$ cat src/rtl/gray_counter_pkg.sv
// Shared types, limits and code conversions for the Gray counter bank.
// GRAY_COUNTER_BANK_BIN_OUT_EN adds a registered binary output per channel.
package gray_counter_pkg;

  localparam int NCH_MIN   = 1;
  localparam int NCH_MAX   = 16;
  localparam int WIDTH_MIN = 2;
  localparam int WIDTH_MAX = 16;

`ifdef GRAY_COUNTER_BANK_BIN_OUT_EN
  localparam bit BIN_OUT_EN = 1'b1;
`else
  localparam bit BIN_OUT_EN = 1'b0;
`endif

  typedef logic [WIDTH_MAX-1:0] word_t;

  function automatic word_t bin2gray(input word_t b);
    return b ^ (b >> 1);
  endfunction

  function automatic word_t gray2bin(input word_t g);
    word_t b;
    b[WIDTH_MAX-1] = g[WIDTH_MAX-1];
    for (int i = WIDTH_MAX - 2; i >= 0; i--)
      b[i] = b[i+1] ^ g[i];
    return b;
  endfunction

endpackage

$ cat src/rtl/gray_counter_chan.sv
// One Gray counter channel: binary state, registered Gray code and wrap flag.
// GRAY_COUNTER_BANK_BIN_OUT_EN exposes the binary state as o_bin.
module gray_counter_chan
  import gray_counter_pkg::*;
#(
  parameter int WIDTH = 4
) (
  input  logic             clk,
  input  logic             i_reset,
  input  logic             i_en,
  input  logic             i_up,
  input  logic             i_clr,
  input  logic             i_load,
  input  logic [WIDTH-1:0] i_load_val,
  output logic [WIDTH-1:0] o_gray,
  output logic             o_wrap
`ifdef GRAY_COUNTER_BANK_BIN_OUT_EN
  ,
  output logic [WIDTH-1:0] o_bin
`endif
);

  localparam logic [WIDTH-1:0] ONES = '1;

  logic [WIDTH-1:0] r_bin;
  logic [WIDTH-1:0] r_gray;
  logic             r_wrap;
  logic [WIDTH-1:0] w_nxt;
  logic             w_wrap;

  always_comb begin
    w_nxt  = r_bin;
    w_wrap = 1'b0;
    priority case (1'b1)
      i_clr:  w_nxt = '0;
      i_load: w_nxt = i_load_val;
      i_en: begin
        if (i_up) begin
          w_nxt  = r_bin + WIDTH'(1);
          w_wrap = (r_bin == ONES);
        end else begin
          w_nxt  = r_bin - WIDTH'(1);
          w_wrap = (r_bin == '0);
        end
      end
      default: ;
    endcase
  end

  // Gray is encoded from the next state so the output stays a pure flop.
  always_ff @(posedge clk or negedge i_reset) begin
    if (!i_reset) begin
      r_bin  <= '0;
      r_gray <= '0;
      r_wrap <= 1'b0;
    end else begin
      r_bin  <= w_nxt;
      r_gray <= WIDTH'(bin2gray(word_t'(w_nxt)));
      r_wrap <= w_wrap;
    end
  end

  assign o_gray = r_gray;
  assign o_wrap = r_wrap;

`ifdef GRAY_COUNTER_BANK_BIN_OUT_EN
  assign o_bin = r_bin;
`endif

endmodule

$ cat src/rtl/gray_counter_bank.sv
// Bank of NCH independent up/down Gray counters with load, clear and wrap.
// GRAY_COUNTER_BANK_BIN_OUT_EN adds the bin output port.
module gray_counter_bank
  import gray_counter_pkg::*;
#(
  parameter int NCH   = 2,
  parameter int WIDTH = 4
) (
  input  logic                 clk,
  input  logic                 reset,
  input  logic [NCH-1:0]       en,
  input  logic [NCH-1:0]       up,
  input  logic [NCH-1:0]       clr,
  input  logic [NCH-1:0]       load,
  input  logic [NCH*WIDTH-1:0] load_val,
  output logic [NCH*WIDTH-1:0] gray,
  output logic [NCH-1:0]       wrap
`ifdef GRAY_COUNTER_BANK_BIN_OUT_EN
  ,
  output logic [NCH*WIDTH-1:0] bin
`endif
);

  if (NCH < NCH_MIN || NCH > NCH_MAX) begin : g_bad_nch
    $error("gray_counter_bank: NCH out of range");
  end

  if (WIDTH < WIDTH_MIN || WIDTH > WIDTH_MAX) begin : g_bad_width
    $error("gray_counter_bank: WIDTH out of range");
  end

  for (genvar i = 0; i < NCH; i++) begin : g_ch
    gray_counter_chan #(
      .WIDTH(WIDTH)
    ) u_chan (
      .clk       (clk),
      .i_reset   (reset),
      .i_en      (en[i]),
      .i_up      (up[i]),
      .i_clr     (clr[i]),
      .i_load    (load[i]),
      .i_load_val(load_val[i*WIDTH +: WIDTH]),
      .o_gray    (gray[i*WIDTH +: WIDTH]),
      .o_wrap    (wrap[i])
`ifdef GRAY_COUNTER_BANK_BIN_OUT_EN
      ,
      .o_bin     (bin[i*WIDTH +: WIDTH])
`endif
    );
  end

endmodule

$ cat config.mk
export PLATFORM = ihp-sg13g2
export DESIGN_NAME = gray_counter_bank
export DESIGN_NICKNAME = d
export VERILOG_FILES = /design/src/rtl/gray_counter_pkg.sv /design/src/rtl/gray_counter_chan.sv /design/src/rtl/gray_counter_bank.sv
export SDC_FILE = /design/constraint.sdc
export NUM_CORES = 1
export LEC_CHECK = 0
export BUFFER_PORTS_ARGS = -buffer_cell sg13g2_buf_2
export CAP_MARGIN = 10
export CORE_ASPECT_RATIO = 1.25
export CORE_MARGIN = 18
export CORE_UTILIZATION = 30
export CTS_BUF_LIST = sg13g2_buf_8
export CTS_CLUSTER_DIAMETER = 60
export DETAILED_ROUTE_END_ITERATION = 8
export PLACE_DENSITY = 0.54
export SETUP_SLACK_MARGIN = 0.02
export SLEW_MARGIN = 20
export SYNTH_ARGS = -nofsm -noshare
export SYNTH_HDL_FRONTEND = slang
export SYNTH_SLANG_ARGS = --single-unit
$ cat constraint.sdc
create_clock -name clk -period 1.2 [get_ports clk]
set_input_delay 0.06 -clock clk [delete_from_list [all_inputs] [get_ports clk]]
set_output_delay 0.06 -clock clk [all_outputs]
set_load 0.02 [all_outputs]
$ cat ihp-sg13g2_excerpts/config.mk
# Excerpt of ihp-sg13g2/config.mk
# A value set with ?= is a default, which the design's own settings replace.
export DONT_USE_CELLS += \
sg13g2_lgcp_1 \
sg13g2_sighold \
sg13g2_slgcp_1 \
sg13g2_dfrbp_2
export IO_PLACER_V ?= Metal2
export IO_PLACER_H ?= Metal3
export MIN_ROUTING_LAYER    ?= Metal2
export MAX_ROUTING_LAYER    ?= Metal5
$ cat ihp-sg13g2_excerpts/tech.lef
# Excerpt of ihp-sg13g2/lef/sg13g2_tech.lef
LAYER Metal1
  TYPE ROUTING ;
  DIRECTION HORIZONTAL ;
  PITCH 0.42 ;
  WIDTH 0.16 ;
END Metal1
LAYER Metal2
  TYPE ROUTING ;
  DIRECTION VERTICAL ;
  PITCH 0.48 ;
  WIDTH 0.20 ;
END Metal2
LAYER Metal3
  TYPE ROUTING ;
  DIRECTION HORIZONTAL ;
  PITCH 0.42 ;
  WIDTH 0.20 ;
END Metal3
LAYER Metal4
  TYPE ROUTING ;
  DIRECTION VERTICAL ;
  PITCH 0.48 ;
  WIDTH 0.20 ;
END Metal4
LAYER Metal5
  TYPE ROUTING ;
  DIRECTION HORIZONTAL ;
  PITCH 0.42 ;
  WIDTH 0.20 ;
END Metal5
# Excerpt of ihp-sg13g2/lef/sg13g2_stdcell.lef
SITE CoreSite
  CLASS CORE ;
  SIZE 0.48 BY 3.78 ;
END CoreSite
$ cat ihp-sg13g2_excerpts/setRC.tcl
# Excerpt of ihp-sg13g2/setRC.tcl
# kohm/um and pF/um, for estimates until the routed wires are extracted.
set_layer_rc -layer Metal2 -resistance 2.53519E-03 -capacitance 1.69121E-04
set_layer_rc -layer Metal3 -resistance 1.54329E-03 -capacitance 1.82832E-04
set_layer_rc -layer Metal4 -resistance 6.31424E-04 -capacitance 1.66454E-04
set_layer_rc -layer Metal5 -resistance 6.84051E-04 -capacitance 8.57431E-05
set_wire_rc -signal -resistance 2.07259E-03 -capacitance 1.73072E-04
set_wire_rc -clock -resistance 2.48603E-03 -capacitance 1.44812E-04
$ cat ihp-sg13g2_excerpts/cells.lib
/* Excerpt of the cell library that the flow read, with its values unchanged. It holds, for a
   selection of cell families, the type with the most total area after synthesis of the first run.
   It also covers part of the worst setup path after layout of the first run. Delay tables are given
   for some arcs of that path, cut to the rows and columns near its slews and loads. Of an arc's
   conditions, only those that set its delay on the path are kept. The other tables are samples, cut
   to their first index points. Other cells, attributes and tables are omitted. */
/* ihp-sg13g2/lib/sg13g2_stdcell_typ_1p20V_25C.lib */
library (sg13g2_stdcell_typ_1p20V_25C) {
  delay_model : table_lookup;
  capacitive_load_unit (1,pf);
  leakage_power_unit : "1pW";
  time_unit : "1ns";
  voltage_unit : "1V";
  nom_temperature : 25;
  nom_voltage : 1.2;
  operating_conditions (sg13g2_stdcell_typ_1p20V_25C) {
    process : 1;
    temperature : 25;
    voltage : 1.2;
  }
  lu_table_template (TIMING_DELAY_7x7ds1) {
    variable_1 : input_net_transition;
    variable_2 : total_output_net_capacitance;
  }
  power_lut_template (passive_POWER_7x1ds1) {
    variable_1 : input_transition_time;
  }
  cell (sg13g2_a21oi_1) {
    area : 9.072;
    cell_leakage_power : 114.477;
    pin (Y) {
      direction : "output";
      function : "!((A1*A2)+B1)";
      max_capacitance : 0.3;
    }
    pin (A1) {
      direction : "input";
      capacitance : 0.00301392;
    }
    pin (A2) {
      direction : "input";
      capacitance : 0.00304949;
    }
    pin (B1) {
      direction : "input";
      capacitance : 0.00287829;
    }
  }
  cell (sg13g2_and3_1) {
    area : 12.7008;
    pin (X) {
      direction : "output";
      function : "(A*B*C)";
      max_capacitance : 0.3;
      timing () {
        related_pin : "C";
        timing_sense : positive_unate;
        timing_type : combinational;
        cell_rise (TIMING_DELAY_7x7ds1) {
          index_1 ("0.0966, 0.174");
          index_2 ("0.001, 0.0234");
          values ( \
            "0.132, 0.208011", \
            "0.152779, 0.230248" \
          );
        }
      }
    }
    pin (A) {
      direction : "input";
      capacitance : 0.00253572;
    }
    pin (B) {
      direction : "input";
      capacitance : 0.00251441;
    }
    pin (C) {
      direction : "input";
      capacitance : 0.00252248;
    }
  }
  cell (sg13g2_dfrbpq_1) {
    area : 48.9888;
    cell_leakage_power : 510.516;
    pin (Q) {
      direction : "output";
      function : "IQ";
      max_capacitance : 0.3;
      timing () {
        related_pin : "CLK";
        timing_sense : non_unate;
        timing_type : rising_edge;
        cell_rise (TIMING_DELAY_7x7ds1) {
          index_1 ("0.0186, 0.0966");
          index_2 ("0.001, 0.0234, 0.039, 0.0648");
          values ( \
            "0.156312, 0.221556, 0.264872, 0.336742", \
            "0.193883, 0.259702, 0.303134, 0.374646" \
          );
        }
      }
    }
    pin (CLK) {
      direction : "input";
      capacitance : 0.00276968;
      internal_power () {
        rise_power (passive_POWER_7x1ds1) {
          index_1 ("0.0186, 0.0966");
          values ( \
            "0.0110468, 0.0106605" \
          );
        }
      }
    }
    pin (D) {
      direction : "input";
      capacitance : 0.00141962;
    }
    pin (RESET_B) {
      direction : "input";
      capacitance : 0.00508666;
    }
    ff (IQ,IQN) {
      clear : "RESET_B'";
      clocked_on : "CLK";
      next_state : "D";
    }
  }
  cell (sg13g2_mux2_1) {
    area : 18.144;
    pin (X) {
      direction : "output";
      function : "(!S*A0)+(S*A1)";
      max_capacitance : 0.3;
      timing () {
        related_pin : "S";
        timing_sense : negative_unate;
        timing_type : combinational;
        when : "(A0 * !A1)";
        cell_fall (TIMING_DELAY_7x7ds1) {
          index_1 ("0.0966, 0.174");
          index_2 ("0.001, 0.0234, 0.039");
          values ( \
            "0.171992, 0.237997, 0.274246", \
            "0.193266, 0.259153, 0.295551" \
          );
        }
      }
    }
    pin (A0) {
      direction : "input";
      capacitance : 0.00278055;
    }
    pin (A1) {
      direction : "input";
      capacitance : 0.00288461;
    }
    pin (S) {
      direction : "input";
      capacitance : 0.00505031;
    }
  }
  cell (sg13g2_o21ai_1) {
    area : 9.072;
    pin (Y) {
      direction : "output";
      function : "!((A1+A2)*B1)";
      max_capacitance : 0.3;
      timing () {
        related_pin : "A2";
        timing_sense : negative_unate;
        timing_type : combinational;
        cell_rise (TIMING_DELAY_7x7ds1) {
          index_1 ("0.0186, 0.0966, 0.174");
          index_2 ("0.001, 0.0234");
          values ( \
            "0.0584838, 0.216364", \
            "0.0878974, 0.251992", \
            "0.108542, 0.286795" \
          );
        }
      }
    }
    pin (A1) {
      direction : "input";
      capacitance : 0.00337155;
    }
    pin (A2) {
      direction : "input";
      capacitance : 0.0033406;
    }
    pin (B1) {
      direction : "input";
      capacitance : 0.00320963;
    }
  }
  cell (sg13g2_xnor2_1) {
    area : 14.5152;
    cell_leakage_power : 194.767;
    pin (Y) {
      direction : "output";
      function : "!(A^B)";
      max_capacitance : 0.3;
    }
    pin (A) {
      direction : "input";
      capacitance : 0.00562179;
    }
    pin (B) {
      direction : "input";
      capacitance : 0.00508831;
    }
  }
}
-- Use of the excerpt's cells after synthesis of the first run
- cells by type (library cell ; count ; area of all instances (um2)):
    dfrbpq_1 ; 16 ; 783.8
    xnor2_1 ; 10 ; 145.2
    a21oi_1 ; 8 ; 72.6
    o21ai_1 ; 6 ; 54.4
    and3_1 ; 4 ; 50.8
    mux2_1 ; 2 ; 36.3
    other types (15) ; 48 ; 471.7
    all cells ; 94 ; 1614.8

-- Cell delays on the worst setup path of the routed design of the first run
With extracted wires. A load is pins plus wire; the timer also models wire resistance, so a delay can differ from the table's value at that load.
- kind: flip-flop to flip-flop
- launch clock arrival: 0.1359 ns
- arcs (library cell ; arc ; transitions ; wire delay to the input (ns) ; input slew (ns) ; fanout ; load capacitance (pF) ; arc delay (ns) ; output arrival (ns)):
    dfrbpq_1 ; CLK -> Q ; rise -> rise ; 0.0000 ; 0.0231 ; 6 ; 0.0307 ; 0.2437 ; 0.3795
    and3_1 ; C -> X ; rise -> rise ; 0.0003 ; 0.1299 ; 1 ; 0.0062 ; 0.1588 ; 0.5387
    o21ai_1 ; A1 -> Y ; rise -> fall ; 0.0001 ; 0.0442 ; 1 ; 0.0066 ; 0.0794 ; 0.6182
    xnor2_1 ; B -> Y ; fall -> fall ; 0.0001 ; 0.0581 ; 2 ; 0.0117 ; 0.1321 ; 0.7504
    o21ai_1 ; A2 -> Y ; fall -> rise ; 0.0001 ; 0.0876 ; 2 ; 0.0104 ; 0.1528 ; 0.9033
    mux2_1 ; S -> X ; rise -> fall ; 0.0001 ; 0.1384 ; 1 ; 0.0026 ; 0.1884 ; 1.0917
- data arrival time: 1.0918 ns
- data required time: 1.2194 ns
- slack: 0.1276 ns

==> key figures, run 1 <==
Flow run
  – Max-Cap Viols: 0

GRT
  – Pin count of the biggest net entering global routing: 9
  – Initial antenna violation count: 0
  – Gr usage total: 0.0388
  – Vias in the first global route: 731
  – Gr ovfl total: 0
  – First-pass GRT wire length: 4950 um

Floorplanning
  – Initial Util: 0.312
  – Row cnt: 21
  – Die area: 0.0120 mm2
  – I/O pin total: 28
  – Horiz. Die Dim: 102 um
  – Tap cells: 0
  – Die Span Y: 118 um
  – Core Region: 0.00518 mm2

Clock network
  – Post-CTS Setup Inserts: 0
  – H-tree lvl count: 2
  – CTS root buf: buf_8
  – Clock Path Buffers: 2
  – Worst-path clk slew: 0.02 ns
  – Post-CTS Hold Buffers: 0
  – Num CTS Buffers: 5
  – Worst-Skew Late Latency: 0.14 ns
  – Resized cells post-CTS: 0
  – Clk sinks: 16
  – TritonCTS clock tree: done

Critical path
  – Crit path DAT: 1.09 ns
  – Most numerous cell on the critical path: o21ai_1
  – Worst path max stage delay: 0.24 ns
  – Max FO, Critical Path: 6
  – CP Cell Sequence: and3_1, o21ai_1, xnor2_1, o21ai_1, mux2_1
  – Crit start category: flip-flop
  – WS Path Type: flip-flop to flip-flop
  – Critical path's slowest cell: dfrbpq_1
  – CP Capture Type: flip-flop
  – Critical Path RT: 1.22 ns

Drt
  – Uppermost routed layer: Metal4
  – Drt total wl: 3020 um
  – Vias per inst: 5.57
  – Final ANT Viol Nets: 0
  – Vias: 691
  – 1st-iter DRT viols: 39
  – Drt first pass iters: 4
  – Metal4 wire length: 39 um
  – Drt drc: 0
  – Metal3 wire len: 1320 um
  – Routed WL per cell: 24.4 um
  – Metal2 WL: 1670 um

Timing
  – RSZ-0062 raised after global routing: no
  – Period utilisation layout: 0.894
  – Measured slew at the worst slew-check pin: 0.221 ns
  – Endpoints failing setup: 0
  – Fin crit period: 1.07 ns
  – Fin. max-slew vios: 0
  – Fin. Hold Viols: 0
  – Final TNS setup: 0 ns
  – Max Clock Skew: 0.00132 ns
  – Pins over their fanout limit: 0
  – Min setup slack post-route: 0.128 ns
  – Fmax: 933 MHz
  – Max-slew headroom: 0.912

Cells and area
  – # diodes: 0
  – Nets@finish: 144
  – Share of layout cells above drive strength 1: 0.290
  – Area growth, synth to finish: 21.3%
  – Final design instance area without fill: 0.00196 mm2

Synth
  – Count leader, synth: dfrbpq_1
  – Post-synth top flop: dfrbpq_1
  – Seq/Total Area, Yosys: 0.485
  – Synth top cells by count: 16 x dfrbpq_1, 10 x xnor2_1, 8 x a21oi_1, 8 x nand2_1, 8 x nor2_1
  – Avg Inst Size Synth: 17.2 um2
  – Mapped cell area: 0.00161 mm2
  – Post-synthesis cell type count: 21
  – Synth warnings: 1
  – Gate Count Post-Synth: 94
  – Largest area contributor in the synthesized netlist: dfrbpq_1
  – Yosys top cell area share: 0.485
  – Post-Syn Nets: 112
  – Main area contributors after synthesis: dfrbpq_1 49%, xnor2_1 9.0%, a21oi_1 4.5%
  – Synth Register Bits: 16

Placement
  – Placed cell area: 0.00184 mm2
  – Pre-CTS WS: 0.147 ns
  – Placer Congestion: 0.527
  – IO buf count: 27
  – DP HPWL: 2460 um

Power
  – Max rail drop VDD: 4.18 mV
  – Seq pwr share: 0.557
  – Clock power frac: 0.313
  – Pwr Density: 731 mW/mm2
  – Switching Power: 0.257 mW
  – Int Power: 1.17 mW
  – Leakage Power: 210 nW
  – Comb pwr share: 0.130
  – Sw frac: 0.180

Min path
  – Hold WC Path Type: input port to flip-flop

Outcome
  – Status: finished clean
-- final timing paths --
kind | depth (start not counted) | start | to | slack, ns
max | 5 | g_ch[1].u_chan.r_bin[0] | g_ch[1].u_chan.o_gray[1] | 0.13
min | 2 | clr[1] | g_ch[1].u_chan.r_bin[3] | 0.09
max reg2reg | 5 | g_ch[1].u_chan.r_bin[0] | g_ch[1].u_chan.o_gray[1] | 0.13
min reg2reg | 3 | g_ch[0].u_chan.r_bin[3] | g_ch[0].u_chan.r_bin[3] | 0.44
max in group asynchronous | 2 | reset | g_ch[1].u_chan.o_gray[2] | 0.81
min in group asynchronous | 1 | reset | g_ch[1].u_chan.r_bin[2] | 0.14
-- critical path: cells and delay by family, from the launching register on --
kind	cells	cell delay [ns]
simple gates	1	0.16
mux	1	0.19
compound gates	2	0.23
flops	1	0.24
xor+xnor	1	0.13
-- power by group through the flow --
stage	clock [mW]	combinational, mW	sequential [mW]
after floorplan	0	0.100	0.814
after global placement	0	0.189	0.801
after detailed placement	0	0.189	0.803
after CTS	0.458	0.190	0.798
after global routing	0.482	0.208	0.801
final	0.448	0.187	0.797
-- registers in the layout (all words and copies together), names as in the netlist --
name / count
g_ch.u_chan.r_bin: 8
g_ch.u_chan.o_wrap: 2
g_ch.u_chan.o_gray: 6
-- cells by family (layout without fill, tap and decap cells) --
group                     count (synthesis)  after routing  share of synthesized area
xor gates and xnor gates                 14             14                      0.126
and+or+nand+nor                          34             34                      0.193
DFF                                      16             16                      0.485
buffers and inverters                     8             38                     0.0360
AOI/OAI and AO/OA                        18             18                      0.112
muxes                                     4              4                     0.0472
-- routing by layer --
metal,up-vias,track usage
Metal1,393,-
Metal2,288,0.101
Metal3,10,0.0600
Metal4,0,0
Metal5,-,0
-- placed cells by master, fill, tap and decap left out, types with 4 or more instances in the layout --
cell / n
xor2_1: 4
o21ai_1: 6
buf_2: 27
nand2_1: 8
xnor2_1: 10
buf_8: 5
buf_1: 4
dfrbpq_1: 16
and3_1: 4
nand2b_1: 4
a21oi_1: 8
nor2_1: 8
-- area by class of cell --
| cell class | count | area [um2] |
|---|---|---|
| Multi-Input combinational cell | 70 | 773 |
| Fill cell | 345 | 3220 |
| Clock buffer | 5 | 118 |
| Inverter | 2 | 10.9 |
| Timing Repair Buffer | 31 | 274 |
| Sequential cell | 16 | 784 |
-- stage by stage --
step | hold WS (ns) | total power, mW | utilization | cells
3_3_place_gp | 0.238 | 0.990 | 0.355 | 119
6_report | 0.0921 | 1.43 | 0.378 | 124
2_1_floorplan | 0.113 | 0.915 | - | 94
3_5_place_dp | 0.235 | 0.992 | 0.355 | 119
4_1_cts | 0.0877 | 1.45 | 0.378 | 124
5_1_grt | 0.0972 | 1.49 | 0.378 | 124
Power figures use the tool's default switching activity.
==> run 2, diff against run 1 <==
--- a/config.mk
+++ b/config.mk
@@ -6,4 +6,5 @@
 export NUM_CORES = 1
 export LEC_CHECK = 0
+export ABC_AREA = 1
 export BUFFER_PORTS_ARGS = -buffer_cell sg13g2_buf_2
 export CAP_MARGIN = 10
@@ -14,5 +15,5 @@
 export CTS_CLUSTER_DIAMETER = 60
 export DETAILED_ROUTE_END_ITERATION = 8
-export PLACE_DENSITY = 0.54
+export PLACE_DENSITY = 0.53
 export SETUP_SLACK_MARGIN = 0.02
 export SLEW_MARGIN = 20
==> constraint.sdc (replaced) <==
create_clock -name clk -period 1.2 [get_ports clk]
set_input_delay 0.12 -clock clk [delete_from_list [all_inputs] [get_ports clk]]
set_output_delay 0.12 -clock clk [all_outputs]
set_load 0.02 [all_outputs]
==> key figures, run 2 <==
Power
  – Clock power frac: 0.306 (-0.007)
  – Pwr Density: 714 mW/mm2 (-2.2%)
  – Comb pwr share: 0.138 (+0.008)
  – Sw frac: 0.190 (+0.0108)
  – Seq pwr share: 0.556 (about the same)
  – Leakage Power: 211 nW (+0.26%)
  – Max rail drop VDD: 7.13 mV (+71%)
  – Switching Power: 0.277 mW (+7.5%)
  – Int Power: 1.18 mW (about the same)

Drt
  – Drt first pass iters: 4 (unchanged)
  – Drt total wl: 3130 um (+3.3%)
  – Drt drc: 0 (unchanged)
  – 1st-iter DRT viols: 32 (-18%)
  – Vias per inst: 5.57 (about the same)
  – Vias: 852 (+23%)
  – Routed WL per cell: 20.4 um (-16%)
  – Final ANT Viol Nets: 0 (unchanged)

Timing
  – Endpoints failing setup: 0 (unchanged)
  – Period utilisation layout: 0.848 (-0.0458)
  – Fin. Hold Viols: 0 (unchanged)
  – Fin. max-slew vios: 0 (unchanged)
  – Final TNS setup: 0 ns (unchanged)
  – Measured slew at the worst slew-check pin: 0.231 ns (+0.0102 ns)
  – Fin crit period: 1.02 ns (-0.0549 ns)
  – Min setup slack post-route: 0.183 ns (+0.0549 ns)
  – RSZ-0062 raised after global routing: no
  – Max Clock Skew: 0.00149 ns (+0.000173 ns)
  – Fmax: 983 MHz (+5.4%)
  – Pins over their fanout limit: 0 (unchanged)
  – Max-slew headroom: 0.908 (-0.00406)

Critical path
  – Max FO, Critical Path: 6 (unchanged)
  – Critical R2R Capture: g_ch[0].u_chan.o_gray[2]
  – Reg-to-Reg Start: g_ch[0].u_chan.r_bin[0]
  – Crit path from: g_ch[0].u_chan.r_bin[0]
  – Flop-to-flop setup slack: 0.18 ns (+0.05 ns)
  – CP Capture Type: flip-flop
  – Crit path DAT: 1.04 ns (-0.05 ns)
  – Crit start category: flip-flop
  – Critical Path RT: 1.22 ns (about the same)
  – Reg2Reg Depth: 9 (+4)
  – WS Path Type: flip-flop to flip-flop

Min path
  – Min-delay src: clr[1]
  – Hold Path Depth: 2 (unchanged)
  – Min-Delay Endpoint: g_ch[1].u_chan.r_bin[1]
  – Hold WC Path Type: input port to flip-flop

Synth
  – Avg Inst Size Synth: 13.7 um2 (-20%)
  – Synth warnings: 1 (unchanged)
  – Synth Register Bits: 16 (unchanged)
  – Post-synth top flop: dfrbpq_1
  – Seq/Total Area, Yosys: 0.466 (-0.0199)
  – Post-synthesis cell type count: 16 (-24%)
  – Gate Count Post-Synth: 123 (+31%)
  – Yosys top cell area share: 0.466 (-0.0199)
  – Main area contributors after synthesis: dfrbpq_1 47%, nand2_1 11%, a21oi_1 8.6%
  – Count leader, synth: nand2_1
  – Mapped cell area: 0.00168 mm2 (+4.3%)
  – Largest area contributor in the synthesized netlist: dfrbpq_1
  – Synth top cells by count: 25 x nand2_1, 20 x inv_1, 16 x a21oi_1, 16 x dfrbpq_1, 9 x xnor2_1
  – Post-Syn Nets: 141 (+26%)

Clock network
  – Post-CTS Hold Buffers: 0 (unchanged)
  – Post-CTS Setup Inserts: 0 (unchanged)
  – Clock Path Buffers: 2 (unchanged)
  – Worst-Skew Late Latency: 0.13 ns (about the same)
  – TritonCTS clock tree: done
  – Clk sinks: 16 (unchanged)
  – Resized cells post-CTS: 0 (unchanged)
  – Num CTS Buffers: 5 (unchanged)
  – H-tree lvl count: 2 (unchanged)
  – Worst-path clk slew: 0.02 ns (about the same)
  – CTS root buf: buf_8

Flow run
  – Max-Cap Viols: 0 (unchanged)

Placement
  – IO buf count: 27 (unchanged)
  – Pre-CTS WS: 0.202 ns (+0.0545 ns)
  – Placer Congestion: 0.518 (-1.6%)
  – DP HPWL: 2620 um (+6.4%)

Cells and area
  – Commonest non-fill, non-tap cell in the layout: buf_2
  – Footprint of the multi-input gates: 755 um2 (-2.3%)
  – Area growth, synth to finish: 20.7%
  – Max reg flops: 8 (unchanged)
  – Register area: 784 um2 (unchanged)
  – Fill cell count: 356 (+3.2%)
  – Most frequent cells in the layout: 27 x buf_2, 25 x nand2_1, 20 x inv_1, 16 x a21oi_1, 16 x dfrbpq_1
  – # diodes: 0 (unchanged)
  – Nets@finish: 173 (+20%)
  – Largest Register: g_ch.u_chan.r_bin
  – Share of layout cells above drive strength 1: 0.222 (-0.0681)

Floorplanning
  – Tap cells: 0 (unchanged)
  – Core Region: 0.00530 mm2 (+2.2%)
  – Row cnt: 21 (unchanged)
  – I/O pin total: 28 (unchanged)
  – Die area: 0.0123 mm2 (+2.9%)
  – Die Span Y: 120 um (+1.5%)
  – Initial Util: 0.318 (+0.00629)
  – Horiz. Die Dim: 103 um (+1.4%)

GRT
  – Initial antenna violation count: 0 (unchanged)
  – Gr usage total: 0.0383 (-0.000471)
  – First-pass GRT wire length: 5160 um (+4.4%)
  – Vias in the first global route: 893 (+22%)
  – Pin count of the biggest net entering global routing: 9 (unchanged)
  – Gr ovfl total: 0 (unchanged)

Outcome
  – Status: finished clean
==> run 2: cell types whose count changed in the layout (fill, tap and decap cells not counted), sizes merged, moves of 3 or more <==
cell,before,now
mux2,4,0
nand2b,4,1
a21oi,8,16
nand3,0,8
and3,4,0
nand2,8,25
inv,2,21
==> run 2: logic make-up after synthesis <==
group / synth area share
AOI/OAI and AO/OA: 0.113
xor gates and xnor gates: 0.103
buffers and inverters: 0.0862
DFF: 0.466
and+or+nand+nor: 0.232
==> run 2: metrics by stage <==
stage	power (mW)	instance area, um2	hold WS [ns]	utilization	cells
6_report	1.45	2030	0.148	0.384	153
5_1_grt	1.51	2030	0.151	0.384	153
4_1_cts	1.46	2030	0.144	0.384	153
3_5_place_dp	1.01	1910	0.287	0.361	148
3_3_place_gp	1.01	1910	0.285	0.361	148
2_1_floorplan	0.930	1680	0.185	-	123
==> run 2: layer usage <==
| layer | wire length [um] | track usage |
|---|---|---|
| Metal3 | 1350 | 0.0547 |
| Metal5 | 0 | 0 |
| Metal2 | 1720 | 0.106 |
| Metal4 | 56 | 0 |
==> run 2: power by group through the flow <==
stage	registers (mW)	logic (mW)	clock network, mW
4_1_cts	0.808	0.204	0.453
5_1_grt	0.812	0.226	0.476
6_report	0.807	0.201	0.444
3_5_place_dp	0.812	0.203	0
3_3_place_gp	0.812	0.200	0
2_1_floorplan	0.825	0.106	0
==> run 2: layout make-up <==
class,count,area share
timing repair buffer,29,0.128
clock buffer,5,0.0580
inverter,21,0.0571
sequential,16,0.386
multi-input combinational,82,0.371
==> run 2: worst max path at each step <==
stage,slack (ns),end
after floorplan,0.34,g_ch[1].u_chan.o_gray[2]
final,0.18,g_ch[0].u_chan.o_gray[2]
after global placement,0.22,g_ch[0].u_chan.o_gray[2]
after global routing,0.08,g_ch[0].u_chan.o_gray[2]
after detailed placement,0.20,g_ch[0].u_chan.o_gray[2]
after CTS,0.19,g_ch[0].u_chan.o_gray[2]
==> run 2: critical path, stage by stage, from the launching register on <==
cell and delay (ns):
dfrbpq_1 0.23, inv_1 0.07, a21oi_1 0.07, nor3_1 0.14, nand2_1 0.08, nand2_1 0.04, nand3_1 0.10, nand2_1 0.08
nand2_1 0.06, nand2_1 0.03
